$ cat src/rtl/key_step_pkg.sv
// Shared types and elaboration-time helpers for the key step controller.
// Contents:
//   key_state_e  - per-key debounce / auto-repeat state
//   clog2_safe   - ceil(log2(n)) with a minimum of 1 (for index widths)
//   cnt_width    - counter width wide enough for the largest cycle count
package key_step_pkg;

    typedef enum logic [2:0] {
        IDLE     = 3'd0,
        DB_PRESS = 3'd1,
        PRESSED  = 3'd2,
        REPEAT   = 3'd3,
        DB_REL   = 3'd4
    } key_state_e;

    function automatic int clog2_safe(input int n);
        return (n <= 1) ? 1 : $clog2(n);
    endfunction

    function automatic int cnt_width(input int a, input int b, input int c);
        int m;
        m = a;
        if (b > m) m = b;
        if (c > m) m = c;
        return $clog2(m) + 1;
    endfunction

endpackage

$ cat src/rtl/key_step_ctrl_if.sv
// Bundle between the key step controller and its user.
// Signals:
//   key_in    raw asynchronous key levels, 1 = pressed
//   rpt_en    auto-repeat enable, sampled every cycle
//   key_level debounced level per key
//   key_pulse one-cycle pulse per accepted press or repeat
//   evt_valid one-cycle strobe, one event served
//   evt_code  index of the served key (holds while evt_valid = 0)
// Modports: master drives key_in/rpt_en, slave (the controller) drives the rest.
interface key_step_ctrl_if import key_step_pkg::*; #(
    parameter int N_KEYS = 4
);
    localparam int CODE_W = clog2_safe(N_KEYS);

    logic [N_KEYS-1:0] key_in;
    logic              rpt_en;
    logic [N_KEYS-1:0] key_level;
    logic [N_KEYS-1:0] key_pulse;
    logic              evt_valid;
    logic [CODE_W-1:0] evt_code;

    modport master (
        output key_in, rpt_en,
        input  key_level, key_pulse, evt_valid, evt_code
    );

    modport slave (
        input  key_in, rpt_en,
        output key_level, key_pulse, evt_valid, evt_code
    );
endinterface

$ cat src/rtl/key_chan.sv
// One key channel: 2-flop synchronizer followed by a debounce / auto-repeat
// FSM with a single shared cycle counter.
// Ports:
//   clk, rstn  clock, asynchronous active-low reset
//   key_raw    raw asynchronous key level
//   rpt_en     auto-repeat enable
//   key_level  registered debounced level
//   key_pulse  registered one-cycle press / repeat pulse
//   pulse_set  combinational: key_pulse will be set on the coming edge
//              (lets the event queue capture on the same edge)
module key_chan import key_step_pkg::*; #(
    parameter int DB_CYCLES   = 4,
    parameter int HOLD_CYCLES = 10,
    parameter int RPT_CYCLES  = 3,
    parameter int CNT_W       = cnt_width(DB_CYCLES, HOLD_CYCLES, RPT_CYCLES)
) (
    input  logic clk,
    input  logic rstn,
    input  logic key_raw,
    input  logic rpt_en,
    output logic key_level,
    output logic key_pulse,
    output logic pulse_set
);
    localparam logic [CNT_W-1:0] DB_LAST   = CNT_W'(DB_CYCLES - 1);
    localparam logic [CNT_W-1:0] HOLD_LAST = CNT_W'(HOLD_CYCLES - 1);
    localparam logic [CNT_W-1:0] RPT_LAST  = CNT_W'(RPT_CYCLES - 1);
    localparam logic [CNT_W-1:0] CNT_ZERO  = {CNT_W{1'b0}};
    localparam logic [CNT_W-1:0] CNT_ONE   = CNT_W'(1);

    logic             sync1_r;
    logic             sync2_r;
    key_state_e       state_r;
    key_state_e       state_nx_s;
    logic [CNT_W-1:0] cnt_r;
    logic [CNT_W-1:0] cnt_nx_s;
    logic             level_r;
    logic             level_nx_s;
    logic             pulse_r;
    logic             pulse_nx_s;

    // Two-flop synchronizer for the raw key level.
    always_ff @(posedge clk or negedge rstn) begin
        if (!rstn) begin
            sync1_r <= 1'b0;
            sync2_r <= 1'b0;
        end else begin
            sync1_r <= key_raw;
            sync2_r <= sync1_r;
        end
    end

    // Next-state, counter and pulse decode for the debounce / repeat FSM.
    always_comb begin
        state_nx_s = state_r;
        cnt_nx_s   = cnt_r;
        pulse_nx_s = 1'b0;
        case (state_r)
            IDLE: begin
                if (sync2_r) begin
                    state_nx_s = DB_PRESS;
                    cnt_nx_s   = CNT_ZERO;
                end else begin
                    cnt_nx_s   = CNT_ZERO;
                end
            end
            DB_PRESS: begin
                if (!sync2_r) begin
                    state_nx_s = IDLE;
                    cnt_nx_s   = CNT_ZERO;
                end else if (cnt_r == DB_LAST) begin
                    state_nx_s = PRESSED;
                    cnt_nx_s   = CNT_ZERO;
                    pulse_nx_s = 1'b1;
                end else begin
                    cnt_nx_s   = cnt_r + CNT_ONE;
                end
            end
            PRESSED: begin
                if (!sync2_r) begin
                    state_nx_s = DB_REL;
                    cnt_nx_s   = CNT_ZERO;
                end else if (rpt_en && (cnt_r == HOLD_LAST)) begin
                    state_nx_s = REPEAT;
                    cnt_nx_s   = CNT_ZERO;
                    pulse_nx_s = 1'b1;
                end else if (cnt_r != HOLD_LAST) begin
                    cnt_nx_s   = cnt_r + CNT_ONE;
                end else begin
                    // Hold timer parks at its terminal value until repeat is enabled.
                    cnt_nx_s   = cnt_r;
                end
            end
            REPEAT: begin
                if (!sync2_r) begin
                    state_nx_s = DB_REL;
                    cnt_nx_s   = CNT_ZERO;
                end else if (!rpt_en) begin
                    state_nx_s = PRESSED;
                    cnt_nx_s   = CNT_ZERO;
                end else if (cnt_r == RPT_LAST) begin
                    cnt_nx_s   = CNT_ZERO;
                    pulse_nx_s = 1'b1;
                end else begin
                    cnt_nx_s   = cnt_r + CNT_ONE;
                end
            end
            DB_REL: begin
                if (sync2_r) begin
                    // Release bounce: back to held, hold timer restarts, no pulse.
                    state_nx_s = PRESSED;
                    cnt_nx_s   = CNT_ZERO;
                end else if (cnt_r == DB_LAST) begin
                    state_nx_s = IDLE;
                    cnt_nx_s   = CNT_ZERO;
                end else begin
                    cnt_nx_s   = cnt_r + CNT_ONE;
                end
            end
            default: begin
                state_nx_s = IDLE;
                cnt_nx_s   = CNT_ZERO;
            end
        endcase
        level_nx_s = (state_nx_s == PRESSED) || (state_nx_s == REPEAT) ||
                     (state_nx_s == DB_REL);
    end

    // FSM state, counter and registered outputs.
    always_ff @(posedge clk or negedge rstn) begin
        if (!rstn) begin
            state_r <= IDLE;
            cnt_r   <= CNT_ZERO;
            level_r <= 1'b0;
            pulse_r <= 1'b0;
        end else begin
            state_r <= state_nx_s;
            cnt_r   <= cnt_nx_s;
            level_r <= level_nx_s;
            pulse_r <= pulse_nx_s;
        end
    end

    assign key_level = level_r;
    assign key_pulse = pulse_r;
    assign pulse_set = pulse_nx_s;

endmodule

$ cat src/rtl/key_step_ctrl.sv
// Multi-channel push-button controller: N_KEYS debounce/repeat channels whose
// press events are merged into one encoded stream, lowest index first.
// Ports:
//   clk, rstn  clock, asynchronous active-low reset
//   bus        key_step_ctrl_if slave: key_in, rpt_en in;
//              key_level, key_pulse, evt_valid, evt_code out
module key_step_ctrl import key_step_pkg::*; #(
    parameter int N_KEYS      = 4,
    parameter int DB_CYCLES   = 4,
    parameter int HOLD_CYCLES = 10,
    parameter int RPT_CYCLES  = 3,
    parameter int CNT_W       = cnt_width(DB_CYCLES, HOLD_CYCLES, RPT_CYCLES)
) (
    input  logic            clk,
    input  logic            rstn,
    key_step_ctrl_if.slave  bus
);
    localparam int CODE_W = clog2_safe(N_KEYS);

    logic [N_KEYS-1:0] level_s;
    logic [N_KEYS-1:0] pulse_s;
    logic [N_KEYS-1:0] set_s;
    logic [N_KEYS-1:0] pend_r;
    logic [N_KEYS-1:0] pend_nx_s;
    logic [N_KEYS-1:0] grant_s;
    logic [CODE_W-1:0] grant_code_s;
    logic              evt_valid_r;
    logic [CODE_W-1:0] evt_code_r;

    for (genvar i = 0; i < N_KEYS; i++) begin : g_chan
        key_chan #(
            .DB_CYCLES   (DB_CYCLES),
            .HOLD_CYCLES (HOLD_CYCLES),
            .RPT_CYCLES  (RPT_CYCLES),
            .CNT_W       (CNT_W)
        ) u_chan (
            .clk       (clk),
            .rstn      (rstn),
            .key_raw   (bus.key_in[i]),
            .rpt_en    (bus.rpt_en),
            .key_level (level_s[i]),
            .key_pulse (pulse_s[i]),
            .pulse_set (set_s[i])
        );
    end

    // Lowest pending bit wins; a fresh pulse on the granted bit re-sets it.
    always_comb begin
        grant_s      = pend_r & (~pend_r + N_KEYS'(1));
        grant_code_s = {CODE_W{1'b0}};
        for (int i = 0; i < N_KEYS; i++) begin
            // grant_s is one-hot (or zero), so OR-ing the indices encodes it.
            grant_code_s = grant_code_s | (grant_s[i] ? CODE_W'(i) : {CODE_W{1'b0}});
        end
        pend_nx_s = (pend_r & ~grant_s) | set_s;
    end

    // Pending vector and the served-event outputs.
    always_ff @(posedge clk or negedge rstn) begin
        if (!rstn) begin
            pend_r      <= {N_KEYS{1'b0}};
            evt_valid_r <= 1'b0;
            evt_code_r  <= {CODE_W{1'b0}};
        end else begin
            pend_r      <= pend_nx_s;
            evt_valid_r <= |pend_r;
            if (|pend_r) begin
                evt_code_r <= grant_code_s;
            end else begin
                evt_code_r <= evt_code_r;
            end
        end
    end

    assign bus.key_level = level_s;
    assign bus.key_pulse = pulse_s;
    assign bus.evt_valid = evt_valid_r;
    assign bus.evt_code  = evt_code_r;

endmodule

$ cat src/flat_wrapper.sv
// flat-port wrapper written by rule: the top's interface ports become plain ports
module key_step_ctrl_flat import key_step_pkg::*;
#(
    parameter int N_KEYS      = 4,
    parameter int DB_CYCLES   = 4,
    parameter int HOLD_CYCLES = 10,
    parameter int RPT_CYCLES  = 3,
    parameter int CNT_W       = cnt_width(DB_CYCLES, HOLD_CYCLES, RPT_CYCLES)
)
  (clk, rstn, bus_key_in, bus_rpt_en, bus_key_level, bus_key_pulse, bus_evt_valid, bus_evt_code);
  key_step_ctrl_if #(.N_KEYS(N_KEYS)) bus_i ();
  input  logic clk;
  input  logic rstn;
  input wire logic [$bits(bus_i.key_in)-1:0] bus_key_in;
  input wire logic [$bits(bus_i.rpt_en)-1:0] bus_rpt_en;
  output wire logic [$bits(bus_i.key_level)-1:0] bus_key_level;
  output wire logic [$bits(bus_i.key_pulse)-1:0] bus_key_pulse;
  output wire logic [$bits(bus_i.evt_valid)-1:0] bus_evt_valid;
  output wire logic [$bits(bus_i.evt_code)-1:0] bus_evt_code;
  assign bus_i.key_in = bus_key_in;
  assign bus_i.rpt_en = bus_rpt_en;
  assign bus_key_level = bus_i.key_level;
  assign bus_key_pulse = bus_i.key_pulse;
  assign bus_evt_valid = bus_i.evt_valid;
  assign bus_evt_code = bus_i.evt_code;
  key_step_ctrl #(.N_KEYS(N_KEYS), .DB_CYCLES(DB_CYCLES), .HOLD_CYCLES(HOLD_CYCLES), .RPT_CYCLES(RPT_CYCLES), .CNT_W(CNT_W)) u_core (.clk(clk), .rstn(rstn), .bus(bus_i));
endmodule
$ cat config.mk
export PLATFORM = ihp-sg13g2
export DESIGN_NAME = key_step_ctrl_flat
export DESIGN_NICKNAME = d
export VERILOG_FILES = /design/src/rtl/key_step_pkg.sv /design/src/rtl/key_step_ctrl_if.sv /design/src/rtl/key_chan.sv /design/src/rtl/key_step_ctrl.sv /design/src/flat_wrapper.sv
export SDC_FILE = /design/constraint.sdc
export NUM_CORES = 1
export LEC_CHECK = 0
export BUFFER_PORTS_ARGS = -buffer_cell sg13g2_buf_1
export CAP_MARGIN = 25
export CELL_PAD_IN_SITES_DETAIL_PLACEMENT = 1
export CELL_PAD_IN_SITES_GLOBAL_PLACEMENT = 1
export CORE_MARGIN = 22
export CORE_UTILIZATION = 40
export DETAILED_ROUTE_END_ITERATION = 8
export GPL_TIMING_DRIVEN = 0
export PLACE_DENSITY = 0.78
export SYNTH_ARGS = -nofsm -noshare
export SYNTH_HDL_FRONTEND = slang
export SYNTH_HIERARCHICAL = 1
export SYNTH_SLANG_ARGS = --single-unit
$ cat constraint.sdc
create_clock -name clk -period 2.3 [get_ports clk]
set_input_delay 0 -clock clk [delete_from_list [all_inputs] [get_ports clk]]
set_output_delay 0 -clock clk [all_outputs]
set_load 0.05 [all_outputs]
==> results of run 1 <==
-- how the worst min path moves through the flow --
stage | cells past startpoint | slack, ns | endpoint
6_report | 2 | 0.10 | u_core/pend_r[2]
5_1_grt | 2 | 0.1 | u_core/pend_r[2]
4_1_cts | 2 | 0.10 | u_core/pend_r[2]
3_5_place_dp | 1 | 0.09 | u_core/g_chan[0].u_chan/sync1_r
3_3_place_gp | 1 | 0.08 | u_core/g_chan[0].u_chan/sync1_r
2_1_floorplan | 0 | 0.03 | u_core/g_chan[0].u_chan/sync1_r
-- placed cells by master (no fill, tap or decap), types with 3 or more instances in the layout --
cell	instances
a21o_1	5
a21oi_1	28
a221oi_1	8
and2_1	10
and3_1	9
and4_1	4
buf_1	38
buf_2	4
buf_4	10
buf_8	4
dfrbpq_1	55
dlygate4sd3_1	4
inv_1	14
nand2_1	23
nand2b_1	14
nand3_1	21
nand3b_1	3
nand4_1	23
nor2_1	23
nor2_2	5
nor2b_1	14
nor2b_2	3
nor3_1	14
nor3_2	3
nor4_1	7
o21ai_1	21
or2_1	7
xnor2_1	4
xor2_1	7
-- area by class of cell --
cell class                 count  area (um^2)
sequential                    55         2694
clock buffer                   9        130.6
multi-input combinational    265         2645
timing repair buffer          42        341.1
fill                         924         7303
clock inverter                 1        5.443
buffer                         9        145.2
inverter                      13        70.76
-- flip-flops by register name, summed over array words and instances, names as in the netlist --
signal,flops
u_core/g_chan.u_chan/sync1_r,4
u_core/g_chan.u_chan/key_level,4
u_core/g_chan.u_chan/sync2_r,4
u_core/g_chan.u_chan/key_pulse,4
u_core/g_chan.u_chan/state_r,12
u_core/bus.evt_code,2
u_core/pend_r,4
u_core/g_chan.u_chan/cnt_r,20
u_core/bus.evt_valid,1
-- per-layer routing --
layer	share of wire (%)	track usage [%]	vias to the layer above	wire length (um)
Metal5	0	0	-	0
Metal2	53	14.46	1303	5589
Metal4	1.9	0.1570	0	196
Metal3	45	8.644	43	4733
Metal1	-	-	1381	-
-- critical path: cells and delay by family, from the launching register on --
kind	cells	cell delay, ns
simple gates	2	0.35
compound gates	3	0.31
flops	1	0.20
buf+inv	2	0.26
-- logic make-up after synthesis --
kind of cell | count (synthesis) | synth area share, %
flip-flops | 55 | 48.50
XOR/XNOR | 11 | 2.874
AO/OA/AOI/OAI | 65 | 11.89
buffers and inverters | 22 | 3.886
AND/OR/NAND/NOR | 189 | 32.85
-- per-stage QoR --
stage	instances	power (W)	area (um^2)	hold slack, ns
global placement	359	0.001651	5679	0.08482
floorplan	342	0.001585	5556	0.03223
global route	394	0.002084	6033	0.09630
finish	394	0.002008	6033	0.1017
detailed placement	380	0.001666	5831	0.08576
CTS	394	0.002023	6033	0.1036
-- power by group through the flow --
stage	combinational, W	sequential, W	clock, W
floorplan	0.000142	0.00144	0
global placement	0.000240	0.00141	0
detailed placement	0.000257	0.00141	0
CTS	0.000263	0.00139	0.000370
global route	0.000285	0.00139	0.000405
finish	0.000262	0.00139	0.000355
==> results.tsv, run 1 <==
metric	value	unit
dp_slack	1.101	ns
synthTopCellsByCount	dfrbpq_1 (55), a21oi_1 (28), nand2_1 (23), nand4_1 (23), nor2_1 (23)	
grt_pass1_vias	2906	
worstHoldPathType	input port to asynchronous set/reset pin	
grt_pass1_wl	17320	um
fin_ws	1.063	ns
cts_root_buf	buf_4	
drtPass1Iterations	4	
start_util	41.66	%
synth_ff_type	dfrbpq_1	
holdBufCountCts	4	
startpoint	u_core/g_chan[1].u_chan/state_r[1]	
yosysWarningCount	8	
path_cells	buf_4 > buf_1 > nor2b_1 > and4_1 > o21ai_1 > a21oi_1 > a21o_1	
io_buffers	17	
vias	2727	
synth_cells	342	
clock_skew	0.005782	ns
critical_path_class	register to register	
dp_hpwl	7867	um
maxCapViolCount	0	
cts_buffers	9	
cts_setup_buffers	0	
r2r_cells	7	
crit_path_top_delay_cell	dfrbpq_1	
fin_tns_setup	0	ns
drt_wl_total	10520	um
worst_setup_path_start_kind	register	
r2r-end	u_core/pend_r[1]	
swShare	20.22	%
synth_nets	349	
critPathMaxFanout	8	
h-tree-depth	3	
antenna_found_initial	0	
io_pins	18	
synth_area	0.005556	mm^2
core_area	0.01334	mm^2
tightest_slew	0.2624	ns
ctsResizeCount	0	
min_period_over_period	53.76	%
routedWlPerCell	26.70	um
num_antenna_cells	0	
period_needed	1.237	ns
setup_viol	0	
slew_headroom	89.53	%
ctsLongestPathBuffers	2	
synth_top_area_share	48.50	%
drive_above_1_share	8.629	%
yosys.area.top_type	dfrbpq_1	
ys_ff_latch	55	
p_int	0.001601	W
final_util	45.24	%
cts.sinks	55	
ant_nets	0	
ff2ff_setup_slack	1.06	ns
rsz0062_at_grt	false	
ys_seq_area_share	48.50	%
yosysMostFrequentCell	dfrbpq_1	
die_w	161.9	um
seq_power_share	69.2	%
r2r-start	u_core/g_chan[1].u_chan/state_r[1]	
cp-end-kind	register	
endpoint	u_core/pend_r[1]	
path_clk_slew	0.05	ns
power.switching	0.0004059	W
hold_viol_final	0	
synthTopCellsByArea	dfrbpq_1 (48%), a21oi_1 (4.6%), nand4_1 (4.5%)	
area_growth	8.589	%
irDropWorstVdd	2.879	mV
slowest_delay	0.20	ns
maxSlewViolCount	0	
drt-initial-drc-count	210	
outcome	complete, no violations	
crit_required	2.43	ns
grt_max_degree	9	
gr-total-overflow	0	
power_density	332.8	mW/mm^2
p_comb_share	13.1	%
p_clk_share	17.7	%
track_usage	5.636	%
dieArea	0.02620	mm^2
row_count	30	
nWellTaps	0	
gp_congestion	0.4866	
max_freq	808.7	MHz
critPathArrivalTime	1.37	ns
drc	0	
synth.distinct_cells	34	
fin_nets	402	
drv_fanout	0	
avgSynthCellArea	16.24	um^2
avgViaCountPerCell	6.921	
power.leakage	444.9	nW
die_y	161.9	um
cts_tree	done	
clkLatencyLatePin	0.24	ns
(Power assumes the default switching activity.)
==> run 2, diff against run 1 <==
==> constraint.sdc (replaced) <==
create_clock -name clk -period 1.2 [get_ports clk]
set_input_delay 0 -clock clk [delete_from_list [all_inputs] [get_ports clk]]
set_output_delay 0 -clock clk [all_outputs]
set_load 0.05 [all_outputs]
==> run 2 against run 1 <==
  * Sequential share of layout area shrank 0.37 points
  * Critical path type unchanged
  * Global-route usage about the same
  * Maximum frequency is 4.6% higher
  * Highest routed layer unchanged
  * Critical endpoint unchanged
==> results.tsv, run 2 (synthesis gave the netlist of run 1 again) <==
metric	value	unit	change
track_usage	5.632	%	about the same
core_area	0.01334	mm^2	unchanged
antenna_found_initial	0		unchanged
cts_buffers	9		unchanged
placed_cells	380		unchanged
outcome	complete, no violations		
grt_pass1_wl	17290	um	-0.13%
cts.sinks	55		unchanged
path_buf_inv	3		+1
clkLatencyLatePin	0.25	ns	about the same
start_util	41.66	%	unchanged
r2r_cells	7		unchanged
period_needed	1.182	ns	-0.05457 ns
crit_path_top_delay_cell	nor4_1		
mostFrequentLayoutCells	dfrbpq_1 (55), buf_1 (39), a21oi_1 (27)		
drt_wl_total	10630	um	+1.1%
critical_path_class	register to register		
r2r-start	u_core/g_chan[1].u_chan/cnt_r[0]		
path_clk_slew	0.05	ns	about the same
io_buffers	17		unchanged
grt_max_degree	9		unchanged
final_common_cell	dfrbpq_1		
dp_hpwl	7867	um	unchanged
cp-end-kind	register		
gr-total-overflow	0		unchanged
max_freq	846.0	MHz	+4.6%
drtPass1Iterations	4		unchanged
fin_tns_setup	0	ns	unchanged
maxCapViolCount	0		unchanged
drt-initial-drc-count	226		+7.6%
crit_required	1.33	ns	-1.10 ns
drive_above_1_share	10.05	%	+1.4 points
critPathMaxFanout	8		unchanged
avgViaCountPerCell	6.884		-0.53%
dieArea	0.02620	mm^2	unchanged
fin_nets	406		+1.0%
hold_viol_final	0		unchanged
irDropWorstVdd	9.797	mV	+240%
path_cells	buf_8 > buf_1 > inv_1 > nor4_1 > o21ai_1 > a21oi_2 > a21o_1		
crit_family	buffers and inverters		
gp_congestion	0.4866		unchanged
min_period_over_period	98.50	%	+45 points
drv_fanout	0		unchanged
wl_metal2	5747	um	+2.8%
largest_reg_flops	20		unchanged
row_count	30		unchanged
cts_root_buf	buf_4		
ctsLongestPathBuffers	2		unchanged
regMostFlops	u_core/g_chan.u_chan/cnt_r		
slowest_delay	0.20	ns	about the same
worst_setup_path_start_kind	register		
power_density	633.9	mW/mm^2	+90%
ant_nets	0		unchanged
final_area	0.006084	mm^2	+0.84%
area_growth	9.504	%	
nWellTaps	0		unchanged
clock_skew	0.007861	ns	+0.002079 ns
r2r-end	u_core/pend_r[1]		
nFillCells	922		-0.22%
metal3_length	4711	um	-0.46%
routedWlPerCell	26.71	um	about the same
die_y	161.9	um	unchanged
die_w	161.9	um	unchanged
maxSlewViolCount	0		unchanged
vias	2740		+0.48%
ff2ff_setup_slack	0.02	ns	-1.05 ns
io_pins	18		unchanged
dr_wl_metal4	171	um	-13%
tightest_slew	0.2626	ns	+0.0001285 ns
multi_input_comb_area	0.002662	mm^2	+0.62%
fin_cells	398		+1.0%
slew_headroom	89.53	%	about the same
place_area	0.005831	mm^2	unchanged
cts_tree	done		
critPathArrivalTime	1.31	ns	-0.06 ns
worstHoldPathType	input port to asynchronous set/reset pin		
top_regs	u_core/g_chan.u_chan/cnt_r: 20 flops, u_core/g_chan.u_chan/state_r: 12 flops		
setup_viol	0		unchanged
power.leakage	442.0	nW	-0.67%
num_antenna_cells	0		unchanged
grt_pass1_vias	2900		-0.21%
h-tree-depth	3		unchanged
ff_latch_area	0.002694	mm^2	unchanged
drc	0		unchanged
## run 2: cell type report
cell class                 instances  share of cell area, %
timing repair buffer              46                  6.174
buffer                             9                  2.386
clock inverter                     1                0.08947
clock buffer                       9                  2.147
multi-input combinational        265                  43.75
inverter                          13                  1.163
sequential                        55                  44.29
## run 2: metal layers
metal / vias to the layer above / part of all wire, % / track usage [%]
Metal1: 1387 / - / -
Metal2: 1311 / 54 / 14.44
Metal3: 42 / 44 / 8.644
Metal4: 0 / 1.6 / 0.1570
Metal5: - / 0 / 0
## run 2: timing repair
item / CTS / global route
setup buffers: 0 / 4
pin swaps: 0 / 2
gates resized for setup: 1 / 5
hold buffers: 4 / 0
hold endpoints to repair: 4 / 0
setup endpoints to repair: 1 / 5
## run 2: worst max path at each step
stage / startpoint / to / cells past startpoint
3_5_place_dp: u_core/g_chan[1].u_chan/state_r[1] / u_core/pend_r[1] / 7
6_report: u_core/g_chan[1].u_chan/cnt_r[0] / u_core/pend_r[1] / 7
3_3_place_gp: rstn / u_core/g_chan[2].u_chan/state_r[2] / 1
2_1_floorplan: u_core/g_chan[2].u_chan/cnt_r[0] / u_core/pend_r[2] / 5
4_1_cts: u_core/g_chan[1].u_chan/cnt_r[1] / u_core/pend_r[1] / 5
5_1_grt: u_core/g_chan[1].u_chan/cnt_r[0] / u_core/pend_r[1] / 7
## run 2: metrics by stage
stage	power [W]	hold WS, ns	util (%)	setup slack [ns]
6_report	0.003857	0.1061	45.62	0.01800
5_1_grt	0.004000	0.09630	45.62	-0.04506
4_1_cts	0.003878	0.1036	45.25	0.01902
3_5_place_dp	0.003194	0.08576	43.73	0.0006012
3_3_place_gp	0.003165	0.08482	42.59	-0.3779
2_1_floorplan	0.003037	0.03223	-	0.3024
## run 2: where the power goes
| part | switching, W | total (W) | internal (W) |
|---|---|---|---|
| logic | 0.000317 | 0.000508 | 0.000190 |
| clock network | 0.000404 | 0.000684 | 0.000280 |
| registers | 0.0000621 | 0.00267 | 0.00260 |
==> run 3, diff against run 2 <==
--- a/config.mk
+++ b/config.mk
@@ -9,6 +9,7 @@
 export CAP_MARGIN = 25
 export CELL_PAD_IN_SITES_DETAIL_PLACEMENT = 1
 export CELL_PAD_IN_SITES_GLOBAL_PLACEMENT = 1
+export CORE_ASPECT_RATIO = 1.2
 export CORE_MARGIN = 22
 export CORE_UTILIZATION = 40
 export DETAILED_ROUTE_END_ITERATION = 8
@@ -18,3 +19,4 @@
 export SYNTH_HDL_FRONTEND = slang
 export SYNTH_HIERARCHICAL = 1
 export SYNTH_SLANG_ARGS = --single-unit
+export TNS_END_PERCENT = 1
==> constraint.sdc (replaced) <==
create_clock -name clk -period 1.3 [get_ports clk]
set_input_delay 0 -clock clk [delete_from_list [all_inputs] [get_ports clk]]
set_output_delay 0 -clock clk [all_outputs]
set_load 0.05 [all_outputs]
==> run 3 against run 2 <==
  * Register-to-register slack improved by 0.096 ns
  * Core utilization fell by 0.30 points
  * Cell count fell by 0.75%
  * Sequential power fell by 7.9%
  * Clock power fell by 7.7%
  * First-iteration DRC count fell by 19%
  * Count of clock-buffer cells in the layout did not move
  * Hold slack improved by 0.017 ns
  * Global-route usage barely moved
  * Critical endpoint unchanged
  * Highest routed layer unchanged
==> results.tsv, run 3 (synthesis gave the netlist of run 1 again) <==
metric	value	unit	change
drv_fanout	0		unchanged
dp_slack	0.04739	ns	+0.04679 ns
regMostFlops	u_core/g_chan.u_chan/cnt_r		
routedWlPerCell	26.88	um	+0.64%
setup_viol	0		unchanged
dr_wl_metal4	252	um	+47%
min_period_over_period	91.21	%	-7.3 points
cts_buffers	9		unchanged
row_count	33		+10%
vias	2726		-0.51%
fin_nets	403		-0.74%
ant_nets	0		unchanged
maxCapViolCount	0		unchanged
power.leakage	446.5	nW	+1.0%
grt_max_degree	9		unchanged
die_w	151.6	um	-6.3%
area_growth	8.916	%	
tightest_slew	0.2443	ns	-0.01827 ns
io_pins	18		unchanged
die_y	173.1	um	+7.0%
critical_path_class	register to register		
io_buffers	17		unchanged
final_common_cell	dfrbpq_1		
start_util	41.61	%	-0.051 points
cts.sinks	55		unchanged
cts_tree	done		
period_needed	1.186	ns	+0.003769 ns
crit_required	1.42	ns	+0.09 ns
gr-total-overflow	0		unchanged
num_antenna_cells	0		unchanged
ctsLongestPathBuffers	2		unchanged
rsz0062_at_grt	false		
drc	0		unchanged
dp_hpwl	7787	um	-1.0%
power_density	588.5	mW/mm^2	-7.2%
cp-end-kind	register		
largest_reg_flops	20		unchanged
final_util	45.32	%	-0.30 points
critPathArrivalTime	1.31	ns	about the same
gp_congestion	0.4886		+0.41%
dieArea	0.02624	mm^2	+0.17%
drt_wl_total	10620	um	-0.12%
metal3_length	4322	um	-8.3%
drive_above_1_share	9.367	%	-0.68 points
drtPass1Iterations	6		+2
clkLatencyLatePin	0.24	ns	about the same
h-tree-depth	3		unchanged
clock_skew	0.006938	ns	-0.0009235 ns
mostFrequentLayoutCells	dfrbpq_1 (55), buf_1 (37), a21oi_1 (28)		
critPathMaxFanout	7		-1
wl_metal2	6042	um	+5.1%
slew_headroom	90.26	%	+0.73 points
holdWs	0.1229	ns	+0.01679 ns
worst_setup_path_start_kind	register		
outcome	complete, no violations		
avgViaCountPerCell	6.901		+0.24%
drt-initial-drc-count	183		-19%
top_regs	u_core/g_chan.u_chan/cnt_r: 20 flops, u_core/g_chan.u_chan/state_r: 12 flops		
path_clk_slew	0.05	ns	about the same
track_usage	5.643	%	+0.011 points
maxSlewViolCount	0		unchanged
nFillCells	929		+0.76%
nWellTaps	0		unchanged
hold_viol_final	0		unchanged
grt_pass1_wl	17510	um	+1.2%
max_freq	843.3	MHz	-0.32%
fin_ws	0.1142	ns	+0.09623 ns
worstHoldPathType	input port to register		
antenna_found_initial	0		unchanged
cts_root_buf	buf_4		
grt_pass1_vias	2816		-2.9%
core_area	0.01335	mm^2	+0.12%
irDropWorstVdd	3.753	mV	-62%
==> run 3: changes by cell type in the layout (fill, tap and decap cells not counted), sizes merged <==
cell,change
buf,-3
==> run 3: path summary, 6_finish.rpt <==
check	start	to	slack (ns)	cells after the start
min	bus_rpt_en	u_core/g_chan[3].u_chan/key_pulse	0.12	4
min reg2reg	u_core/g_chan[3].u_chan/sync1_r	u_core/g_chan[3].u_chan/sync2_r	0.20	0
max reg2reg	u_core/g_chan[1].u_chan/cnt_r[1]	u_core/pend_r[1]	0.11	5
max in group asynchronous	rstn	u_core/bus.evt_valid	0.66	4
max	u_core/g_chan[1].u_chan/cnt_r[1]	u_core/pend_r[1]	0.11	5
min in group asynchronous	rstn	u_core/g_chan[0].u_chan/cnt_r[3]	0.24	3
==> run 3: where the power goes <==
group,switching [W],total [W],internal [W]
sequential,0.0000580,0.00246,0.00240
clock,0.000372,0.000631,0.000258
combinational,0.000294,0.000469,0.000175
total,0.000724,0.00356,0.00284
==> run 3: repair_timing <==
action                                  CTS  global route
hold buffers                              4             0
setup buffers                             0             0
endpoints found under the setup margin    0             1
endpoints found under the hold margin     4             0
resized for setup                         0             3
==> run 3: metrics by stage <==
stage	std cells	TNS (ns)	total power, W	cell area [um^2]
4_1_cts	395	0	0.003581	6040
3_5_place_dp	381	0	0.002953	5839
6_report	395	0	0.003561	6051
5_1_grt	395	0	0.003692	6051
2_1_floorplan	342	0	0.002803	5556
3_3_place_gp	359	-15.43	0.002928	5679
==> run 3: per-layer routing <==
metal / GRT usage, % / part of all wire (%) / up-vias
Metal3: 8.214 / 41 / 47
Metal5: 0 / 0 / -
Metal2: 15.21 / 57 / 1295
Metal4: 0 / 2.4 / 0
Metal1: - / - / 1384
==> run 3: layout make-up <==
type                            count  area (um^2)  share of cell area (%)
Inverter                           13        70.76                   1.169
Buffer                              9        145.2                   2.399
Clock inverter                      1        5.443                 0.08996
Sequential cell                    55         2694                   44.53
Multi-Input combinational cell    265         2653                   43.84
Clock buffer                        9        130.6                   2.159
Timing Repair Buffer               43        352.0                   5.817
==> run 3: worst max-delay path, stage by stage, from the launching register on <==
cell	delay, ns
dfrbpq_1	0.27
nor2b_2	0.20
nand3_1	0.24
nand2b_1	0.14
a21oi_1	0.13
a21o_1	0.10
